$ cat config.mk
export PLATFORM = ihp-sg13g2
export DESIGN_NAME = framebuffer_loader_flat
export DESIGN_NICKNAME = d
export VERILOG_FILES = /design/src/rtl/framebuffer_loader_pkg.sv /design/src/rtl/framebuffer_loader_if.sv /design/src/rtl/framebuffer_loader_addr_gen.sv /design/src/rtl/framebuffer_loader.sv /design/src/flat_wrapper.sv
export SDC_FILE = /design/constraint.sdc
export NUM_CORES = 1
export LEC_CHECK = 0
export BUFFER_PORTS_ARGS = -buffer_cell sg13g2_buf_2
export CELL_PAD_IN_SITES_DETAIL_PLACEMENT = 1
export CELL_PAD_IN_SITES_GLOBAL_PLACEMENT = 1
export CORE_UTILIZATION = 40
export CTS_BUF_LIST = sg13g2_buf_8 sg13g2_buf_16
export DETAILED_ROUTE_END_ITERATION = 16
export PLACE_DENSITY_LB_ADDON = 0.1
export SYNTH_ARGS = -nofsm -noshare
export SYNTH_HDL_FRONTEND = slang
export SYNTH_SLANG_ARGS = --single-unit
$ cat constraint.sdc
create_clock -name clk -period 2.5 [get_ports clk]
set_input_delay 0.125 -clock clk [delete_from_list [all_inputs] [get_ports clk]]
set_output_delay 0.125 -clock clk [all_outputs]
set_load 0.005 [all_outputs]
$ cat src/rtl/framebuffer_loader_pkg.sv
// ---------------------------------------------------------------------------
// fb_pkg
// Shared frame-buffer constants and types. The VGA read path imports the
// same package, so the frame geometry is defined in exactly one place.
//   FB_W / FB_H     : frame stride and height in pixels
//   AW / DW         : RAM address and pixel data widths
//   fb_addr_t       : RAM address type
//   pixel_t         : one grayscale pixel
//   dim_t           : image width/height as carried on the start interface
//   fb_load_state_t : loader FSM states
// ---------------------------------------------------------------------------
package fb_pkg;

   localparam int FB_W = 640;
   localparam int FB_H = 480;
   localparam int AW   = 19;
   localparam int DW   = 8;

   typedef logic [AW-1:0] fb_addr_t;
   typedef logic [DW-1:0] pixel_t;
   typedef logic [9:0]    dim_t;

   typedef enum logic [1:0] {
      IDLE,
      LOAD,
      FLUSH,
      DONE
   } fb_load_state_t;

endpackage

$ cat src/rtl/framebuffer_loader_if.sv
// ---------------------------------------------------------------------------
// framebuffer_loader_if
// Valid/ready pixel stream feeding the frame-buffer loader.
//   s_valid : upstream has a pixel this cycle
//   s_data  : pixel value
//   s_ready : loader takes the pixel this cycle
// Modports: master = upstream producer, slave = loader.
// ---------------------------------------------------------------------------
interface framebuffer_loader_if;
   import fb_pkg::*;

   logic   s_valid;
   pixel_t s_data;
   logic   s_ready;

   modport master (output s_valid, output s_data, input s_ready);
   modport slave  (input s_valid, input s_data, output s_ready);

endinterface

$ cat src/rtl/framebuffer_loader_addr_gen.sv
// ---------------------------------------------------------------------------
// fb_addr_gen
// Raster-order address generator for an image placed top-left in a
// fixed-stride frame. Keeps x, y and the start address of the current row.
//   clk, rst_n  : system clock, asynchronous active-low reset
//   clear       : restart at pixel (0,0)
//   step        : advance to the next pixel
//   w, h        : image dimensions (must be non-zero)
//   last_pixel  : current position is the final pixel of the image
//   addr        : RAM address of the current position
// ---------------------------------------------------------------------------
module fb_addr_gen
   import fb_pkg::*;
(
   input  logic     clk,
   input  logic     rst_n,
   input  logic     clear,
   input  logic     step,
   input  dim_t     w,
   input  dim_t     h,
   output logic     last_pixel,
   output fb_addr_t addr
);

   dim_t     x;
   dim_t     y;
   fb_addr_t line_base;
   logic     end_of_row;

   // Row start is kept as a running sum of the stride, so the address is a
   // single add of x and no y*FB_W multiplier is needed.
   assign end_of_row = (x == w - 10'd1);
   assign last_pixel = end_of_row && (y == h - 10'd1);
   assign addr       = line_base + fb_addr_t'(x);

   // Counter update: wrap x at the end of each row and move to the next row.
   always_ff @(posedge clk or negedge rst_n) begin
      if (!rst_n) begin
         x         <= '0;
         y         <= '0;
         line_base <= '0;
      end else if (clear) begin
         x         <= '0;
         y         <= '0;
         line_base <= '0;
      end else if (step) begin
         if (end_of_row) begin
            x         <= '0;
            y         <= y + 10'd1;
            line_base <= line_base + fb_addr_t'(FB_W);
         end else begin
            x <= x + 10'd1;
         end
      end
   end

endmodule

$ cat src/rtl/framebuffer_loader.sv
// ---------------------------------------------------------------------------
// framebuffer_loader
// Streams an 8-bit grayscale image into port B of the shared frame RAM,
// placing it at the top-left of a FB_W-stride frame, and reports completion.
//   clk, rst_n      : system clock, asynchronous active-low reset
//   start           : one-cycle pulse to begin a frame
//   img_w, img_h    : image size, sampled when start is accepted
//   s_if (slave)    : pixel stream (s_valid, s_data, s_ready)
//   wr_addr/data/en : RAM port B write, one cycle after pixel acceptance
//   busy            : loading in progress
//   done            : one-cycle pulse after the last pixel write
//   cfg_err         : one-cycle pulse when start carried an illegal size
//   chk             : 16-bit modular sum of written pixels
//                     (only when FRAMEBUFFER_CHECKSUM_EN is defined)
// ---------------------------------------------------------------------------
module framebuffer_loader
   import fb_pkg::*;
(
   input  logic     clk,
   input  logic     rst_n,
   input  logic     start,
   input  dim_t     img_w,
   input  dim_t     img_h,
   framebuffer_loader_if.slave s_if,
   output fb_addr_t wr_addr,
   output pixel_t   wr_data,
   output logic     wr_en,
   output logic     busy,
   output logic     done,
   output logic     cfg_err
`ifdef FRAMEBUFFER_CHECKSUM_EN
   ,
   output logic [15:0] chk
`endif
);

   localparam dim_t MAX_W = dim_t'(FB_W);
   localparam dim_t MAX_H = dim_t'(FB_H);

   fb_load_state_t state;
   fb_load_state_t next_state;

   dim_t     w_q;
   dim_t     h_q;
   logic     cfg_bad;
   logic     accept_start;
   logic     accept_px;
   logic     last_pixel;
   fb_addr_t pix_addr;

   assign cfg_bad      = (img_w == '0) || (img_h == '0) ||
                         (img_w > MAX_W) || (img_h > MAX_H);
   assign accept_start = (state == IDLE) && start && !cfg_bad;
   assign accept_px    = s_if.s_valid && s_if.s_ready;
   assign busy         = (state != IDLE);
   assign done         = (state == DONE);

   fb_addr_gen u_addr_gen (
      .clk        (clk),
      .rst_n      (rst_n),
      .clear      (accept_start),
      .step       (accept_px),
      .w          (w_q),
      .h          (h_q),
      .last_pixel (last_pixel),
      .addr       (pix_addr)
   );

   // State register.
   always_ff @(posedge clk or negedge rst_n) begin
      if (!rst_n) begin
         state <= IDLE;
      end else begin
         state <= next_state;
      end
   end

   // Next state and stream ready. Ready comes straight from the state, so it
   // drops on the same edge that takes the final pixel and moves to FLUSH.
   always_comb begin
      next_state    = state;
      s_if.s_ready  = 1'b0;
      case (state)
         IDLE: begin
            if (accept_start) begin
               next_state = LOAD;
            end
         end
         LOAD: begin
            s_if.s_ready = 1'b1;
            if (accept_px && last_pixel) begin
               next_state = FLUSH;
            end
         end
         FLUSH: begin
            next_state = DONE;
         end
         DONE: begin
            next_state = IDLE;
         end
         default: begin
            next_state = IDLE;
         end
      endcase
   end

   // Image size capture and the illegal-size error pulse. A start seen
   // outside IDLE is ignored entirely, including for error reporting.
   always_ff @(posedge clk or negedge rst_n) begin
      if (!rst_n) begin
         w_q     <= '0;
         h_q     <= '0;
         cfg_err <= 1'b0;
      end else begin
         cfg_err <= (state == IDLE) && start && cfg_bad;
         if (accept_start) begin
            w_q <= img_w;
            h_q <= img_h;
         end
      end
   end

   // Registered RAM write: the accepted pixel and its address appear on
   // port B one cycle later. The final write lands during FLUSH.
   always_ff @(posedge clk or negedge rst_n) begin
      if (!rst_n) begin
         wr_en   <= 1'b0;
         wr_addr <= '0;
         wr_data <= '0;
      end else begin
         wr_en <= accept_px;
         if (accept_px) begin
            wr_addr <= pix_addr;
            wr_data <= s_if.s_data;
         end
      end
   end

`ifdef FRAMEBUFFER_CHECKSUM_EN
   // Running sum of what actually reaches the RAM; the last write is added
   // at the end of FLUSH, so the value is settled while done is high.
   always_ff @(posedge clk or negedge rst_n) begin
      if (!rst_n) begin
         chk <= '0;
      end else if (accept_start) begin
         chk <= '0;
      end else if (wr_en) begin
         chk <= chk + 16'(wr_data);
      end
   end
`endif

endmodule

$ cat src/flat_wrapper.sv
// flat-port wrapper written by rule: the top's interface ports become plain ports
module framebuffer_loader_flat import fb_pkg::*;
  (clk, rst_n, start, img_w, img_h, wr_addr, wr_data, wr_en, busy, done, cfg_err, s_if_s_valid, s_if_s_data, s_if_s_ready);
  framebuffer_loader_if s_if_i ();
  input  logic clk;
  input  logic rst_n;
  input  logic start;
  input  dim_t img_w;
  input  dim_t img_h;
  output fb_addr_t wr_addr;
  output pixel_t wr_data;
  output logic wr_en;
  output logic busy;
  output logic done;
  output logic cfg_err;
  input wire logic [$bits(s_if_i.s_valid)-1:0] s_if_s_valid;
  input wire logic [$bits(s_if_i.s_data)-1:0] s_if_s_data;
  output wire logic [$bits(s_if_i.s_ready)-1:0] s_if_s_ready;
  assign s_if_i.s_valid = s_if_s_valid;
  assign s_if_i.s_data = s_if_s_data;
  assign s_if_s_ready = s_if_i.s_ready;
  framebuffer_loader u_core (.clk(clk), .rst_n(rst_n), .start(start), .img_w(img_w), .img_h(img_h), .s_if(s_if_i), .wr_addr(wr_addr), .wr_data(wr_data), .wr_en(wr_en), .busy(busy), .done(done), .cfg_err(cfg_err));
endmodule
## Word level (Yosys, flattened, before mapping)

Cells that the tools add are included.

| storage, ports and cells | value |
|---|---|
| register bits | 90 |
| latch bits | 0 |
| memory bits (writable) | 0 |
| ROM bits | 0 |
| output and inout bits | 32 |
| memories kept | 0 |

| cells by class | value |
|---|---|
| $add $sub $neg | 6 |
| multipliers | 0 |
| div/mod/pow operators | 0 |
| $lt $le $gt $ge | 2 |
| eq/ne operators | 7 |
| shifts and indexed selects | 0 |
| muxes and demuxes | 13 |
| bitwise gates (word level) | 0 |
| reductions and logical operators | 18 |

Operator list:

| operator | count |
|---|---|
| 2-to-1 mux 10 bit | 6 |
| 2-to-1 mux 19 bit | 3 |
| adder 10 x 1 -> 10 bit, second input constant | 2 |
| == test 10 bit | 2 |
| zero test 10 bit | 2 |
| subtractor 10 x 1 -> 10 bit, second input constant | 2 |
| adder 19 x 10 -> 19 bit | 1 |
| adder 19 x 10 -> 19 bit, second input constant | 1 |
| > comparator 10 bit, second input constant | 1 |
| > comparator 10 x 9 -> 1 bit, second input constant | 1 |
| one-hot mux 2 bit (4 select lines) | 1 |
| logical AND 1 bit | 6 |
| nonzero test 2 bit | 3 |
| == test 2 bit, second input constant | 2 |
| 2-to-1 mux 2 bit | 2 |
| != test 2 x 1 -> 1 bit, second input constant | 2 |
| AND reduction 2 bit | 2 |
| logical OR 1 bit | 3 |
| == test 2 x 1 -> 1 bit, second input constant | 1 |
| zero test 2 bit | 1 |
| zero test 1 bit | 1 |
| 2-to-1 mux 1 bit | 1 |

## Depth between registers and ports, before layout

Gate-level depths: netlist of run 1.

| logic depth | value |
|---|---|
| word-level depth | 8 |
| depth in mapped cells | 10 |
| mapped depth without buffers | 7 |

## Hierarchy

A second synthesis of run 1 with hierarchy kept.

| unflattened totals | value |
|---|---|
| cells, all modules | 443 |
| area, all modules | 8122.5 µm² |

By module, submodules not included:

| module | times used | cells an instance | area an instance (µm²) | seq. area each (µm²) |
|---|---|---|---|---|
| fb_addr_gen | 1 | 311 | 4444.8 | 1567.6 |
| framebuffer_loader | 1 | 132 | 3677.8 | 2498.4 |

## Worst setup path before layout of run 1

Ideal clock, no wire load.

| path | value |
|---|---|
| path type | register -> register |
| from | reg u_core.w_q[1] |
| to | reg u_core.u_addr_gen.line_base[16] |
| library setup time | 0.122 ns |
| arrival time | 1.383 ns |
| setup slack | 0.995 ns |
| stages on the path, launching flop included | 11 |
| period minus slack after synthesis | 1.505 ns |
| path through | dfrbpq_1 buf_8 or4_1 nor3_1 mux2_1 a21oi_2 buf_4 nand3_1 buf_4 or4_1 a21oi_2 |

| between the ends | value |
|---|---|
| word-level cells in the longest chain between the ends | 4 |

RTL lines:

| what | RTL line | RTL |
|---|---|---|
| start: declaration | framebuffer_loader.sv:43 | `dim_t w_q;` |
| start signal: assignment | framebuffer_loader.sv:117 | `w_q <= img_w;` |
| subtractor 10 x 1 -> 10 bit | framebuffer_loader_addr_gen.sv:32 | `assign end_of_row = (x == w - 10'd1);` |
| == test 10 bit | framebuffer_loader_addr_gen.sv:32 |  |
| nonzero test 2 bit (no line) | -- |  |
| AND reduction 2 bit (no line) | -- |  |
| end signal: assignment | framebuffer_loader_addr_gen.sv:50 | `line_base <= line_base + fb_addr_t'(FB_W);` |
| end: declaration | framebuffer_loader_addr_gen.sv:27 | `fb_addr_t line_base;` |

No other way between the ends.
A chain may end at the register's enable or synchronous reset.

## Worst setup path in the final report of run 1

Ends and elaborated chain as after synthesis.

==> impl_metrics.py, run 1 <==
metrics = {
    "timing": {
        "period_needed_ns": 1.97,
        "max_clock_freq_ghz": 0.508,
        "fin_crit_sh_pct": 78.8,
        "worst_slew_pin_slew_ns": 0.403,
        "final-hold-violation-count": 0,
        "finalMaxSlewViolations": 0,
        "rsz0062_at_grt": "no",
        "tns_ns": 0,
        "drv_fanout": 1,
        "skew_ns": 0.00508,
        "fin_ws_ns": 0.530,
        "max-slew-margin-rel_pct": 83.9,
        "setup_viol": 0,
    },
    "setup_path": {
        "end_kind": "flop",
        "rr_startpoint": "u_core.w_q[1]$_DFFE_PN0P_",
        "startpoint_type": "flop",
        "critical_path_arrival_ns": 2.14,
        "critPathRequiredTime_ns": 2.67,
        "path_max_fanout": 8,
        "crit_type": "flop to flop",
        "rrSetupSlack_ns": 0.53,
        "reg2regPathDepth": 9,
        "r2r-end": "u_core.u_addr_gen.line_base[16]$_DFFE_PN0P_",
    },
    "run_status": {
        "violations": "max-fanout violations",
        "outcome": "finished with violations",
    },
    "die": {
        "dieArea_um2": 32000,
        "core_area_um2": 20100,
        "die_h_um": 179,
        "ios": 64,
        "die_w_um": 179,
        "num_rows": 37,
        "tapCellCount": 0,
        "initial_core_util_pct": 41.3,
    },
    "synthesis": {
        "avgSynthCellArea_um2": 17.0,
        "synth-seq-area-share_pct": 49.0,
        "ys_seq_elements": 83,
        "netlist_instances": 488,
        "yosysWarnings": 1,
        "syn_nets": 520,
        "syn_area_um2": 8290,
        "yosysUniqueCellTypes": 34,
    },
    "global_route": {
        "grt_usage_pct": 6.92,
        "antenna_found_initial": 0,
        "gr-total-overflow": 0,
        "grt_pass1_vias": 3965,
        "grt_max_degree": 17,
        "grt_pass1_wl_mm": 25.7,
    },
    "power_and_ir_drop": {
        "p_comb_share_pct": 17.2,
        "p_leak_nw": 655,
        "p_sw_w": 0.00104,
        "p_sw_share_pct": 22.3,
        "p_per_area_nw_per_um2": 482,
        "clock_power_share_pct": 30.4,
        "power_frac_seq_pct": 52.4,
        "p_int_w": 0.00363,
        "ir_drop_mv": 15.5,
    },
    "clock_network": {
        "clkSinkCount": 83,
        "cts_tree": "built",
        "clockBufferDepth": 2,
        "cts_buffers": 17,
        "insertion_delay_ns": 0.29,
        "cts.repair.resized": 0,
        "cts-htree-levels": 4,
        "clock-root-buffer": "buf_8",
        "clkTransAtPathRegs_ns": 0.03,
    },
    "hold_path": {
        "holdCritPathClass": "primary input to flop",
        "min_from": "s_if_s_data[3]",
        "whs_endpoint": "u_core.wr_data[3]$_DFFE_PN0P_",
        "holdPathStages": 2,
    },
    "placed_design": {
        "io_buffers": 63,
        "gp_congestion": 0.499,
        "dpl-instance-area_um2": 8770,
        "pre_cts_ws_ns": 0.518,
        "dp_hpwl_mm": 12.3,
    },
    "cells_and_area": {
        "drive_above_1_share_pct": 15.3,
        "final_nets": 609,
        "diodes": 0,
        "final_area_um2": 9700,
        "syn_to_final_growth_pct": 17.0,
    },
    "drt": {
        "route.detailed.drc": 0,
        "via_count": 3609,
        "wl_metal2_mm": 8.23,
        "dr.pass1.iters": 4,
        "routed_via_density": 6.14,
        "metal3RoutedLength_mm": 7.57,
        "postRouteWirelength_mm": 15.9,
        "ant_nets": 0,
        "avgRoutedWirePerCell_um": 27.0,
        "drt_iter0_markers": 143,
        "wl_metal4_um": 93,
    },
    "run": {
        "maxCapViolCount": 0,
    },
}
==> flip-flops by register name, summed over array words and instances, names as in the netlist, 2 cells and up <==
register and cells:
u_core.wr_addr 19, u_core.u_addr_gen.line_base 12, u_core.h_q 10, u_core.u_addr_gen.x 10
u_core.u_addr_gen.y 10, u_core.w_q 10, u_core.wr_data 8, u_core.state 2
==> worst max path at each step <==
stage / slack (ns) / start / cells after the start / end
2_1_floorplan: 1.0 / u_core.w_q[1]$_DFFE_PN0P_ / 10 / u_core.u_addr_gen.line_base[16]$_DFFE_PN0P_
3_3_place_gp: 0.61 / u_core.w_q[1]$_DFFE_PN0P_ / 9 / u_core.u_addr_gen.line_base[16]$_DFFE_PN0P_
3_5_place_dp: 0.52 / u_core.w_q[1]$_DFFE_PN0P_ / 9 / u_core.u_addr_gen.line_base[16]$_DFFE_PN0P_
4_1_cts: 0.50 / u_core.w_q[1]$_DFFE_PN0P_ / 9 / u_core.u_addr_gen.line_base[16]$_DFFE_PN0P_
5_1_grt: 0.34 / u_core.w_q[1]$_DFFE_PN0P_ / 9 / u_core.u_addr_gen.line_base[16]$_DFFE_PN0P_
6_report: 0.53 / u_core.w_q[1]$_DFFE_PN0P_ / 9 / u_core.u_addr_gen.line_base[16]$_DFFE_PN0P_
==> power by group through the flow <==
stage          Combinational (W)  Clock, W  Sequential (W)
4_1_cts                 0.000818   0.00145         0.00245
3_5_place_dp            0.000806         0         0.00247
6_report                0.000805   0.00142         0.00245
5_1_grt                 0.000906   0.00150         0.00249
2_1_floorplan           0.000660         0         0.00236
3_3_place_gp            0.000786         0         0.00245
==> per-stage QoR <==
stage / hold WS, ns / instances / total power, W / utilization [%]
global route: 0.00525 / 588 / 0.00489 / 48.3
floorplan: 0.221 / 488 / 0.00302 / -
finish: 0.0274 / 588 / 0.00467 / 48.3
detailed placement: 0.276 / 551 / 0.00328 / 43.7
CTS: 0.00241 / 588 / 0.00472 / 48.3
global placement: 0.271 / 551 / 0.00324 / 43.7
==> synthesized netlist by cell type <==
cell | count | area (µm²)
or3_1 | 10 | 127
a21oi_1 | 26 | 236
a21oi_2 | 3 | 43.5
inv_2 | 1 | 7.26
xnor2_1 | 23 | 334
nand2_1 | 46 | 334
nor4_2 | 2 | 43.5
xor2_1 | 14 | 203
inv_1 | 20 | 109
nand2b_1 | 8 | 72.6
nor3_1 | 16 | 145
mux2_1 | 33 | 599
nor2b_1 | 8 | 72.6
or2_1 | 6 | 54.4
nand2_2 | 1 | 10.9
nand3b_1 | 2 | 25.4
and3_1 | 3 | 38.1
and4_1 | 3 | 43.5
buf_2 | 8 | 72.6
or4_1 | 6 | 87.1
buf_4 | 5 | 72.6
dfrbpq_1 | 83 | 4070
buf_1 | 21 | 152
a22oi_1 | 2 | 21.7
nand3_1 | 23 | 209
buf_8 | 3 | 70.8
nor2_1 | 29 | 210
nor3_2 | 2 | 32.7
a221oi_1 | 2 | 29.0
o21ai_1 | 45 | 408
nand4_1 | 9 | 98.0
and2_1 | 9 | 81.6
a21o_1 | 5 | 63.5
nor4_1 | 11 | 120
==> cell usage in the layout (no fill, tap or decap), drive strengths merged <==
master       count
nor3            18
inv             34
buf            117
nor4            13
and2             9
a21o             5
a221oi           2
mux2            33
dfrbpq          83
nand4            9
and3             3
dlygate4sd3      7
a21oi           29
nand2           47
or3             10
xor2            14
xnor2           23
or2              6
nand3b           2
and4             3
o21ai           45
nand3           23
nor2b            8
nor2            29
nand2b           8
or4              6
a22oi            2
==> per-layer routing <==
| layer | vias to the layer above | part of all wire (%) | track usage [%] |
|---|---|---|---|
| Metal5 | - | 0 | 0 |
| Metal4 | 0 | 0.59 | 0 |
| Metal3 | 24 | 48 | 11.7 |
| Metal2 | 1645 | 52 | 16.4 |
| Metal1 | 1940 | - | - |
==> area by class of cell <==
class / instances / area [µm²]
fill: 1342 / 10400
sequential: 83 / 4070
multi-input combinational: 347 / 3740
timing repair buffer: 107 / 956
clock buffer: 17 / 749
inverter: 21 / 116
clock inverter: 13 / 70.8
==> worst max-delay path: stages, from the launching register on <==
cell	delay (ns)
dfrbpq_1	0.24
or4_1	0.24
nor3_1	0.12
mux2_1	0.20
a21oi_2	0.10
buf_1	0.17
nand3_1	0.26
buf_1	0.20
or4_1	0.24
a21oi_2	0.07
==> logic make-up after synthesis <==
logic type	count (synthesis)	share of synthesized area, %
simple gates	194	21.8
xor+xnor	37	6.48
flops	83	49.0
mux	33	7.22
compound gates	83	9.67
buf+inv	58	5.84
==> repair_timing <==
action                     in CTS  in global routing
setup endpoints to repair       0                  0
hold endpoints to repair        7                  0
hold buffers                    7                  0
setup buffers                   0                  0
Power figures use the tool's default switching activity.
==> run 2, diff against run 1 <==
--- a/config.mk
+++ b/config.mk
@@ -5,6 +5,7 @@
 export SDC_FILE = /design/constraint.sdc
 export NUM_CORES = 1
 export LEC_CHECK = 0
+export ABC_AREA = 1
 export BUFFER_PORTS_ARGS = -buffer_cell sg13g2_buf_2
 export CELL_PAD_IN_SITES_DETAIL_PLACEMENT = 1
 export CELL_PAD_IN_SITES_GLOBAL_PLACEMENT = 1
==> constraint.sdc (replaced) <==
create_clock -name clk -period 1.9 [get_ports clk]
set_input_delay 0.095 -clock clk [delete_from_list [all_inputs] [get_ports clk]]
set_output_delay 0.095 -clock clk [all_outputs]
set_load 0.005 [all_outputs]
==> run 2 against run 1 <==
The run still ends with max-fanout violations unresolved; power rose by 64%; clock skew rose by 0.00074 ns; sequential cell count unchanged; area after synthesis is 3.9% higher; cell count grew 24%; critical path depth increased by 6; wire length up 2.7%; critical path type unchanged; critical endpoint is now u_core.u_addr_gen.line_base[15]$_DFFE_PN0P_.
==> impl_metrics.py, run 2 <==
metrics = {
    "run_status": {
        "outcome": "finished with violations",
        "violations": "max-fanout violations",
    },
    "timing": {
        "fin_ws_ns": 0.185,
        "worst_slew_pin_slew_ns": 0.265,
        "finalMaxSlewViolations": 0,
        "final-hold-violation-count": 0,
        "rsz0062_at_grt": "no",
        "max-slew-margin-rel_pct": 89.4,
        "max_clock_freq_ghz": 0.583,
        "tns_ns": 0,
        "setup_viol": 0,
        "fin_crit_sh_pct": 90.3,
        "drv_fanout": 1,
        "skew_ns": 0.00582,
        "period_needed_ns": 1.72,
    },
    "cells_and_area": {
        "multi_input_area_um2": 3920,
        "mostFrequentLayoutCell": "nand2_1",
        "ff_latch_area_um2": 4070,
        "regMostFlops": "u_core.wr_addr",
        "largestRegisters": "u_core.wr_addr x19, u_core.u_addr_gen.line_base x12",
        "largest_register_ffs": 19,
        "diodes": 0,
        "mostFrequentLayoutCells": "nand2_1, dfrbpq_1, inv_1",
        "syn_to_final_growth_pct": 21.2,
        "drive_above_1_share_pct": 19.0,
        "final_nets": 749,
        "nFillCells": 1464,
    },
    "placed_design": {
        "pre_cts_ws_ns": 0.0593,
        "io_buffers": 63,
        "dp_hpwl_mm": 12.6,
        "gp_congestion": 0.547,
    },
    "hold_path": {
        "whs_endpoint": "u_core.h_q[1]$_DFFE_PN0P_",
        "holdCritPathClass": "primary input to flop",
        "min_from": "img_h[1]",
        "holdPathStages": 3,
    },
    "setup_path": {
        "end_kind": "flop",
        "rr_startpoint": "u_core.w_q[1]$_DFFE_PN0P_",
        "reg2regPathDepth": 15,
        "startpoint_type": "flop",
        "path_max_fanout": 8,
        "r2r-end": "u_core.u_addr_gen.line_base[15]$_DFFE_PN0P_",
        "crit_type": "flop to flop",
        "rrSetupSlack_ns": 0.18,
        "critPathRequiredTime_ns": 2.08,
        "critical_path_arrival_ns": 1.90,
    },
    "drt": {
        "via_count": 3969,
        "metal3RoutedLength_mm": 7.40,
        "postRouteWirelength_mm": 16.3,
        "wl_metal2_mm": 8.86,
        "wl_metal4_um": 65,
        "avgRoutedWirePerCell_um": 22.4,
        "dr.pass1.iters": 4,
        "drt_iter0_markers": 135,
        "routed_via_density": 5.45,
        "routed.top_layer": "Metal4",
        "ant_nets": 0,
        "route.detailed.drc": 0,
    },
    "die": {
        "dieArea_um2": 33000,
        "initial_core_util_pct": 41.0,
        "die_w_um": 182,
        "num_rows": 38,
        "ios": 64,
        "core_area_um2": 21000,
        "tapCellCount": 0,
        "die_h_um": 182,
    },
    "power_and_ir_drop": {
        "ir_drop_mv": 23.1,
        "power_frac_seq_pct": 49.6,
        "p_leak_nw": 659,
        "p_sw_share_pct": 26.2,
        "p_comb_share_pct": 25.9,
        "p_sw_w": 0.00200,
        "clock_power_share_pct": 24.4,
        "p_int_w": 0.00563,
        "p_per_area_nw_per_um2": 731,
    },
    "global_route": {
        "grt_pass1_vias": 4294,
        "gr-total-overflow": 0,
        "grt_pass1_wl_mm": 26.6,
        "grt_usage_pct": 6.84,
        "grt_max_degree": 17,
        "antenna_found_initial": 0,
    },
    "clock_network": {
        "cts_tree": "built",
        "clkTransAtPathRegs_ns": 0.03,
        "cts_buffers": 17,
        "insertion_delay_ns": 0.30,
        "cts-htree-levels": 4,
        "clockBufferDepth": 2,
        "clock-root-buffer": "buf_8",
        "clkSinkCount": 83,
    },
    "synthesis": {
        "yosysUniqueCellTypes": 24,
        "yosys-top-cells-area": "dfrbpq_1, nand2_1, nand2_2",
        "ys_seq_elements": 83,
        "avgSynthCellArea_um2": 14.5,
        "ys_top_cells_by_count": "nand2_1, dfrbpq_1, inv_1, nor2_1, nand3_1",
        "yosys.area.top_type": "dfrbpq_1",
        "synth-seq-area-share_pct": 47.2,
        "synth.most_common_cell": "nand2_1",
        "syn_area_um2": 8610,
        "yosys.area.top_type_share_pct": 47.2,
        "netlist_instances": 595,
        "yosysWarnings": 1,
        "synth-main-ff-cell": "dfrbpq_1",
        "syn_nets": 627,
    },
    "run": {
        "maxCapViolCount": 0,
    },
}
-- run 2: cell count changes after synthesis, moves of 20 or more --
cell / previous run / this run
nand2_1: 46 / 117
nor2_1: 29 / 58
inv_1: 20 / 62
mux2_1: 33 / 13
nand3_1: 23 / 48
nand2_2: 1 / 45
-- run 2: logic make-up after synthesis --
kind of cell / share of synthesized area, %
flip-flops: 47.2
buffers and inverters: 7.25
AO/OA/AOI/OAI: 6.57
AND/OR/NAND/NOR: 30.7
multiplexers: 2.74
XOR/XNOR: 5.56
-- run 2: timing repair --
action	4_1_cts	5_1_grt
gates resized for setup	0	5
setup endpoints to repair	0	25
setup buffers	0	4
hold endpoints to repair	19	2
hold buffers	19	2
-- run 2: stage by stage --
step	cell area [µm²]	util, %	instances	hold WS (ns)	power [W]
4_1_cts	10400	49.3	722	0.000572	0.00772
3_5_place_dp	9240	43.9	673	0.274	0.00580
2_1_floorplan	8610	-	595	0.192	0.00515
3_3_place_gp	9240	43.9	673	0.274	0.00571
6_report	10400	49.7	728	0.00654	0.00764
5_1_grt	10400	49.7	728	-0.000859	0.00810
-- run 2: worst max-delay path: stages, from the launching register on --
cell	delay, ns
dfrbpq_1	0.21
nor2_2	0.10
nand3_1	0.19
nor2_2	0.09
nand2b_2	0.08
nor2_2	0.09
nand3_1	0.12
nand2_1	0.06
nor2b_1	0.04
nor2_2	0.06
nand2_2	0.10
nand2_2	0.10
nand2_2	0.13
buf_4	0.15
nand2_2	0.04
nand2_2	0.04
-- run 2: power by group through the flow --
stage                     Clock [W]  Sequential, W  Combinational [W]
final                       0.00187        0.00379            0.00198
after global routing        0.00197        0.00388            0.00225
after CTS                   0.00190        0.00381            0.00201
after detailed placement          0        0.00383            0.00197
after global placement            0        0.00380            0.00191
after floorplan                   0        0.00368            0.00147
-- run 2: layer usage --
| metal | up-vias | global-route usage, % |
|---|---|---|
| Metal1 | 2197 | - |
| Metal2 | 1754 | 17.2 |
| Metal3 | 18 | 10.9 |
| Metal4 | 0 | 0 |
| Metal5 | - | 0 |
-- run 2: final cells by class --
cell class / instances / share of cell area [%]
Clock inverter: 13 / 0.678
Timing Repair Buffer: 131 / 12.4
Multi-Input combinational cell: 422 / 37.6
Inverter: 62 / 3.23
Sequential cell: 83 / 38.9
Clock buffer: 17 / 7.18
-- run 2: worst max path at each step --
stage | slack, ns | end | from | cells after the start
3_5_place_dp | 0.06 | u_core.u_addr_gen.line_base[15]$_DFFE_PN0P_ | u_core.w_q[1]$_DFFE_PN0P_ | 15
5_1_grt | 0.00002 | u_core.u_addr_gen.y[5]$_DFFE_PN0P_ | img_h[3] | 13
3_3_place_gp | 0.21 | u_core.u_addr_gen.line_base[14]$_DFFE_PN0P_ | u_core.w_q[1]$_DFFE_PN0P_ | 15
4_1_cts | 0.06 | u_core.u_addr_gen.line_base[15]$_DFFE_PN0P_ | u_core.w_q[1]$_DFFE_PN0P_ | 15
2_1_floorplan | 0.45 | u_core.u_addr_gen.y[3]$_DFFE_PN0P_ | u_core.w_q[1]$_DFFE_PN0P_ | 16
6_report | 0.18 | u_core.u_addr_gen.line_base[15]$_DFFE_PN0P_ | u_core.w_q[1]$_DFFE_PN0P_ | 15
==> run 3, diff against run 2 <==
--- a/config.mk
+++ b/config.mk
@@ -13,6 +13,7 @@
 export CTS_BUF_LIST = sg13g2_buf_8 sg13g2_buf_16
 export DETAILED_ROUTE_END_ITERATION = 16
 export PLACE_DENSITY_LB_ADDON = 0.1
+export RECOVER_POWER = 100
 export SYNTH_ARGS = -nofsm -noshare
 export SYNTH_HDL_FRONTEND = slang
 export SYNTH_SLANG_ARGS = --single-unit
==> run 3 against run 2 <==
The run still ends with max-fanout violations unresolved; non-clock buffer count unchanged; core utilization down 0.41 points; clock skew about the same; critical path depth is the same; combinational power down 3%; power down 0.93%; sequential cell count is the same.
==> impl_metrics.py, run 3 (synthesis gave the netlist of run 2 again) <==
metrics = {
    "drt": {
        "dr.pass1.iters": 4,
        "avgRoutedWirePerCell_um": 22.4,
        "wl_metal4_um": 31,
        "postRouteWirelength_mm": 16.3,
        "ant_nets": 0,
        "wl_metal2_mm": 8.90,
        "via_count": 3983,
        "drt_iter0_markers": 181,
        "metal3RoutedLength_mm": 7.38,
        "routed_via_density": 5.47,
        "route.detailed.drc": 0,
    },
    "setup_path": {
        "worstPathCellList": "nor2_2, nand3_1, nor2_2, nand2b_2, nor2_2, nand3_1, nand2_1, nor2b_1, nor2_2, nand2_2, nand2_2, nand2_2, buf_4, nand2_1, nand2_2",
        "startpoint_type": "flop",
        "crit_type": "flop to flop",
        "path_max_fanout": 8,
        "critPathRequiredTime_ns": 2.08,
        "cpPeakStageDelay_ns": 0.21,
        "reg2regPathDepth": 15,
        "cp_slowest_cell": "dfrbpq_1",
        "rr_startpoint": "u_core.w_q[1]$_DFFE_PN0P_",
        "end_kind": "flop",
        "rrSetupSlack_ns": 0.19,
        "r2r-end": "u_core.u_addr_gen.line_base[16]$_DFFE_PN0P_",
        "critical_path_arrival_ns": 1.89,
    },
    "die": {
        "core_area_um2": 21000,
        "dieArea_um2": 33000,
        "initial_core_util_pct": 41.0,
        "die_h_um": 182,
        "num_rows": 38,
        "ios": 64,
        "tapCellCount": 0,
        "die_w_um": 182,
    },
    "power_and_ir_drop": {
        "p_per_area_nw_per_um2": 731,
        "ir_drop_mv": 23.1,
        "p_leak_nw": 660,
    },
    "placed_design": {
        "dp_hpwl_mm": 12.6,
        "gp_congestion": 0.547,
        "dpl-instance-area_um2": 9240,
        "io_buffers": 63,
    },
    "cells_and_area": {
        "ff_latch_area_um2": 4070,
        "diodes": 0,
        "drive_above_1_share_pct": 13.3,
        "multi_input_area_um2": 3900,
        "mostFrequentLayoutCells": "nand2_1, dfrbpq_1, inv_1",
        "final_nets": 749,
        "syn_to_final_growth_pct": 20.2,
        "regMostFlops": "u_core.wr_addr",
        "largest_register_ffs": 19,
        "largestRegisters": "u_core.wr_addr x19, u_core.u_addr_gen.line_base x12",
        "nFillCells": 1477,
        "mostFrequentLayoutCell": "nand2_1",
        "final_area_um2": 10400,
    },
    "global_route": {
        "antenna_found_initial": 0,
        "grt_pass1_vias": 4294,
        "grt_usage_pct": 6.84,
        "gr-total-overflow": 0,
        "grt_pass1_wl_mm": 26.6,
        "grt_max_degree": 17,
    },
    "clock_network": {
        "clkSinkCount": 83,
        "cts_buffers": 17,
        "cts-htree-levels": 4,
        "clkTransAtPathRegs_ns": 0.03,
        "clockBufferDepth": 2,
        "clock-root-buffer": "buf_8",
        "cts_tree": "built",
        "insertion_delay_ns": 0.30,
    },
    "hold_path": {
        "whs_endpoint": "u_core.h_q[1]$_DFFE_PN0P_",
        "holdPathStages": 3,
        "min_from": "img_h[1]",
        "holdCritPathClass": "primary input to flop",
    },
    "timing": {
        "worst_slew_pin_slew_ns": 0.265,
        "tns_ns": 0,
        "skew_ns": 0.00568,
        "drv_fanout": 1,
        "period_needed_ns": 1.71,
        "hold_slack_ns": 0.00644,
        "fin_crit_sh_pct": 90.1,
        "finalMaxSlewViolations": 0,
        "setup_viol": 0,
        "max-slew-margin-rel_pct": 89.4,
        "final-hold-violation-count": 0,
        "max_clock_freq_ghz": 0.584,
    },
    "run_status": {
        "outcome": "finished with violations",
        "violations": "max-fanout violations",
    },
    "run": {
        "maxCapViolCount": 0,
    },
}
run 3: routing by layer:
metal / part of all wire, % / global-route usage (%)
Metal5: 0 / 0
Metal4: 0.19 / 0
Metal3: 45 / 10.9
Metal2: 55 / 17.2
run 3: repair_timing:
item,CTS,global route
hold buffers,19,2
resized for setup,0,5
setup buffers,0,4
setup endpoints to repair,0,25
endpoints found under the hold margin,19,2
run 3: worst max-delay path by stage:
stage / startpoint / end / slack, ns / cells past startpoint
final: u_core.w_q[1]$_DFFE_PN0P_ / u_core.u_addr_gen.line_base[16]$_DFFE_PN0P_ / 0.19 / 15
after global routing: img_h[3] / u_core.u_addr_gen.y[5]$_DFFE_PN0P_ / -0.006 / 13
after CTS: u_core.w_q[1]$_DFFE_PN0P_ / u_core.u_addr_gen.line_base[15]$_DFFE_PN0P_ / 0.06 / 15
after detailed placement: u_core.w_q[1]$_DFFE_PN0P_ / u_core.u_addr_gen.line_base[15]$_DFFE_PN0P_ / 0.06 / 15
after global placement: u_core.w_q[1]$_DFFE_PN0P_ / u_core.u_addr_gen.line_base[14]$_DFFE_PN0P_ / 0.21 / 15
after floorplan: u_core.w_q[1]$_DFFE_PN0P_ / u_core.u_addr_gen.y[3]$_DFFE_PN0P_ / 0.45 / 16
run 3: critical path, delay by kind of cell, from the launching register on:
family                 cells  cell delay (ns)
buffers and inverters      1             0.14
flip-flops                 1             0.21
AND/OR/NAND/NOR           14             1.24
run 3: area by class of cell:
class                           count  share of cell area, %
Multi-Input combinational cell    422                   37.7
Clock inverter                     13                  0.683
Clock buffer                       17                   7.23
Inverter                           62                   3.26
Sequential cell                    83                   39.3
Timing Repair Buffer              131                   11.9
run 3: power breakdown:
group,total (W),switching (W),internal (W)
Combinational,0.00192,0.00102,0.000900
Clock,0.00187,0.000586,0.00128
Sequential,0.00378,0.000390,0.00339
run 3: stage by stage:
| stage | total power (W) | setup WS [ns] | cells | utilization, % |
|---|---|---|---|---|
| after floorplan | 0.00515 | 0.451 | 595 | - |
| after global placement | 0.00571 | 0.214 | 673 | 43.9 |
| after detailed placement | 0.00580 | 0.0593 | 673 | 43.9 |
| after CTS | 0.00772 | 0.0599 | 722 | 49.3 |
| after global routing | 0.00803 | -0.00554 | 728 | 49.3 |
| final | 0.00757 | 0.187 | 728 | 49.3 |
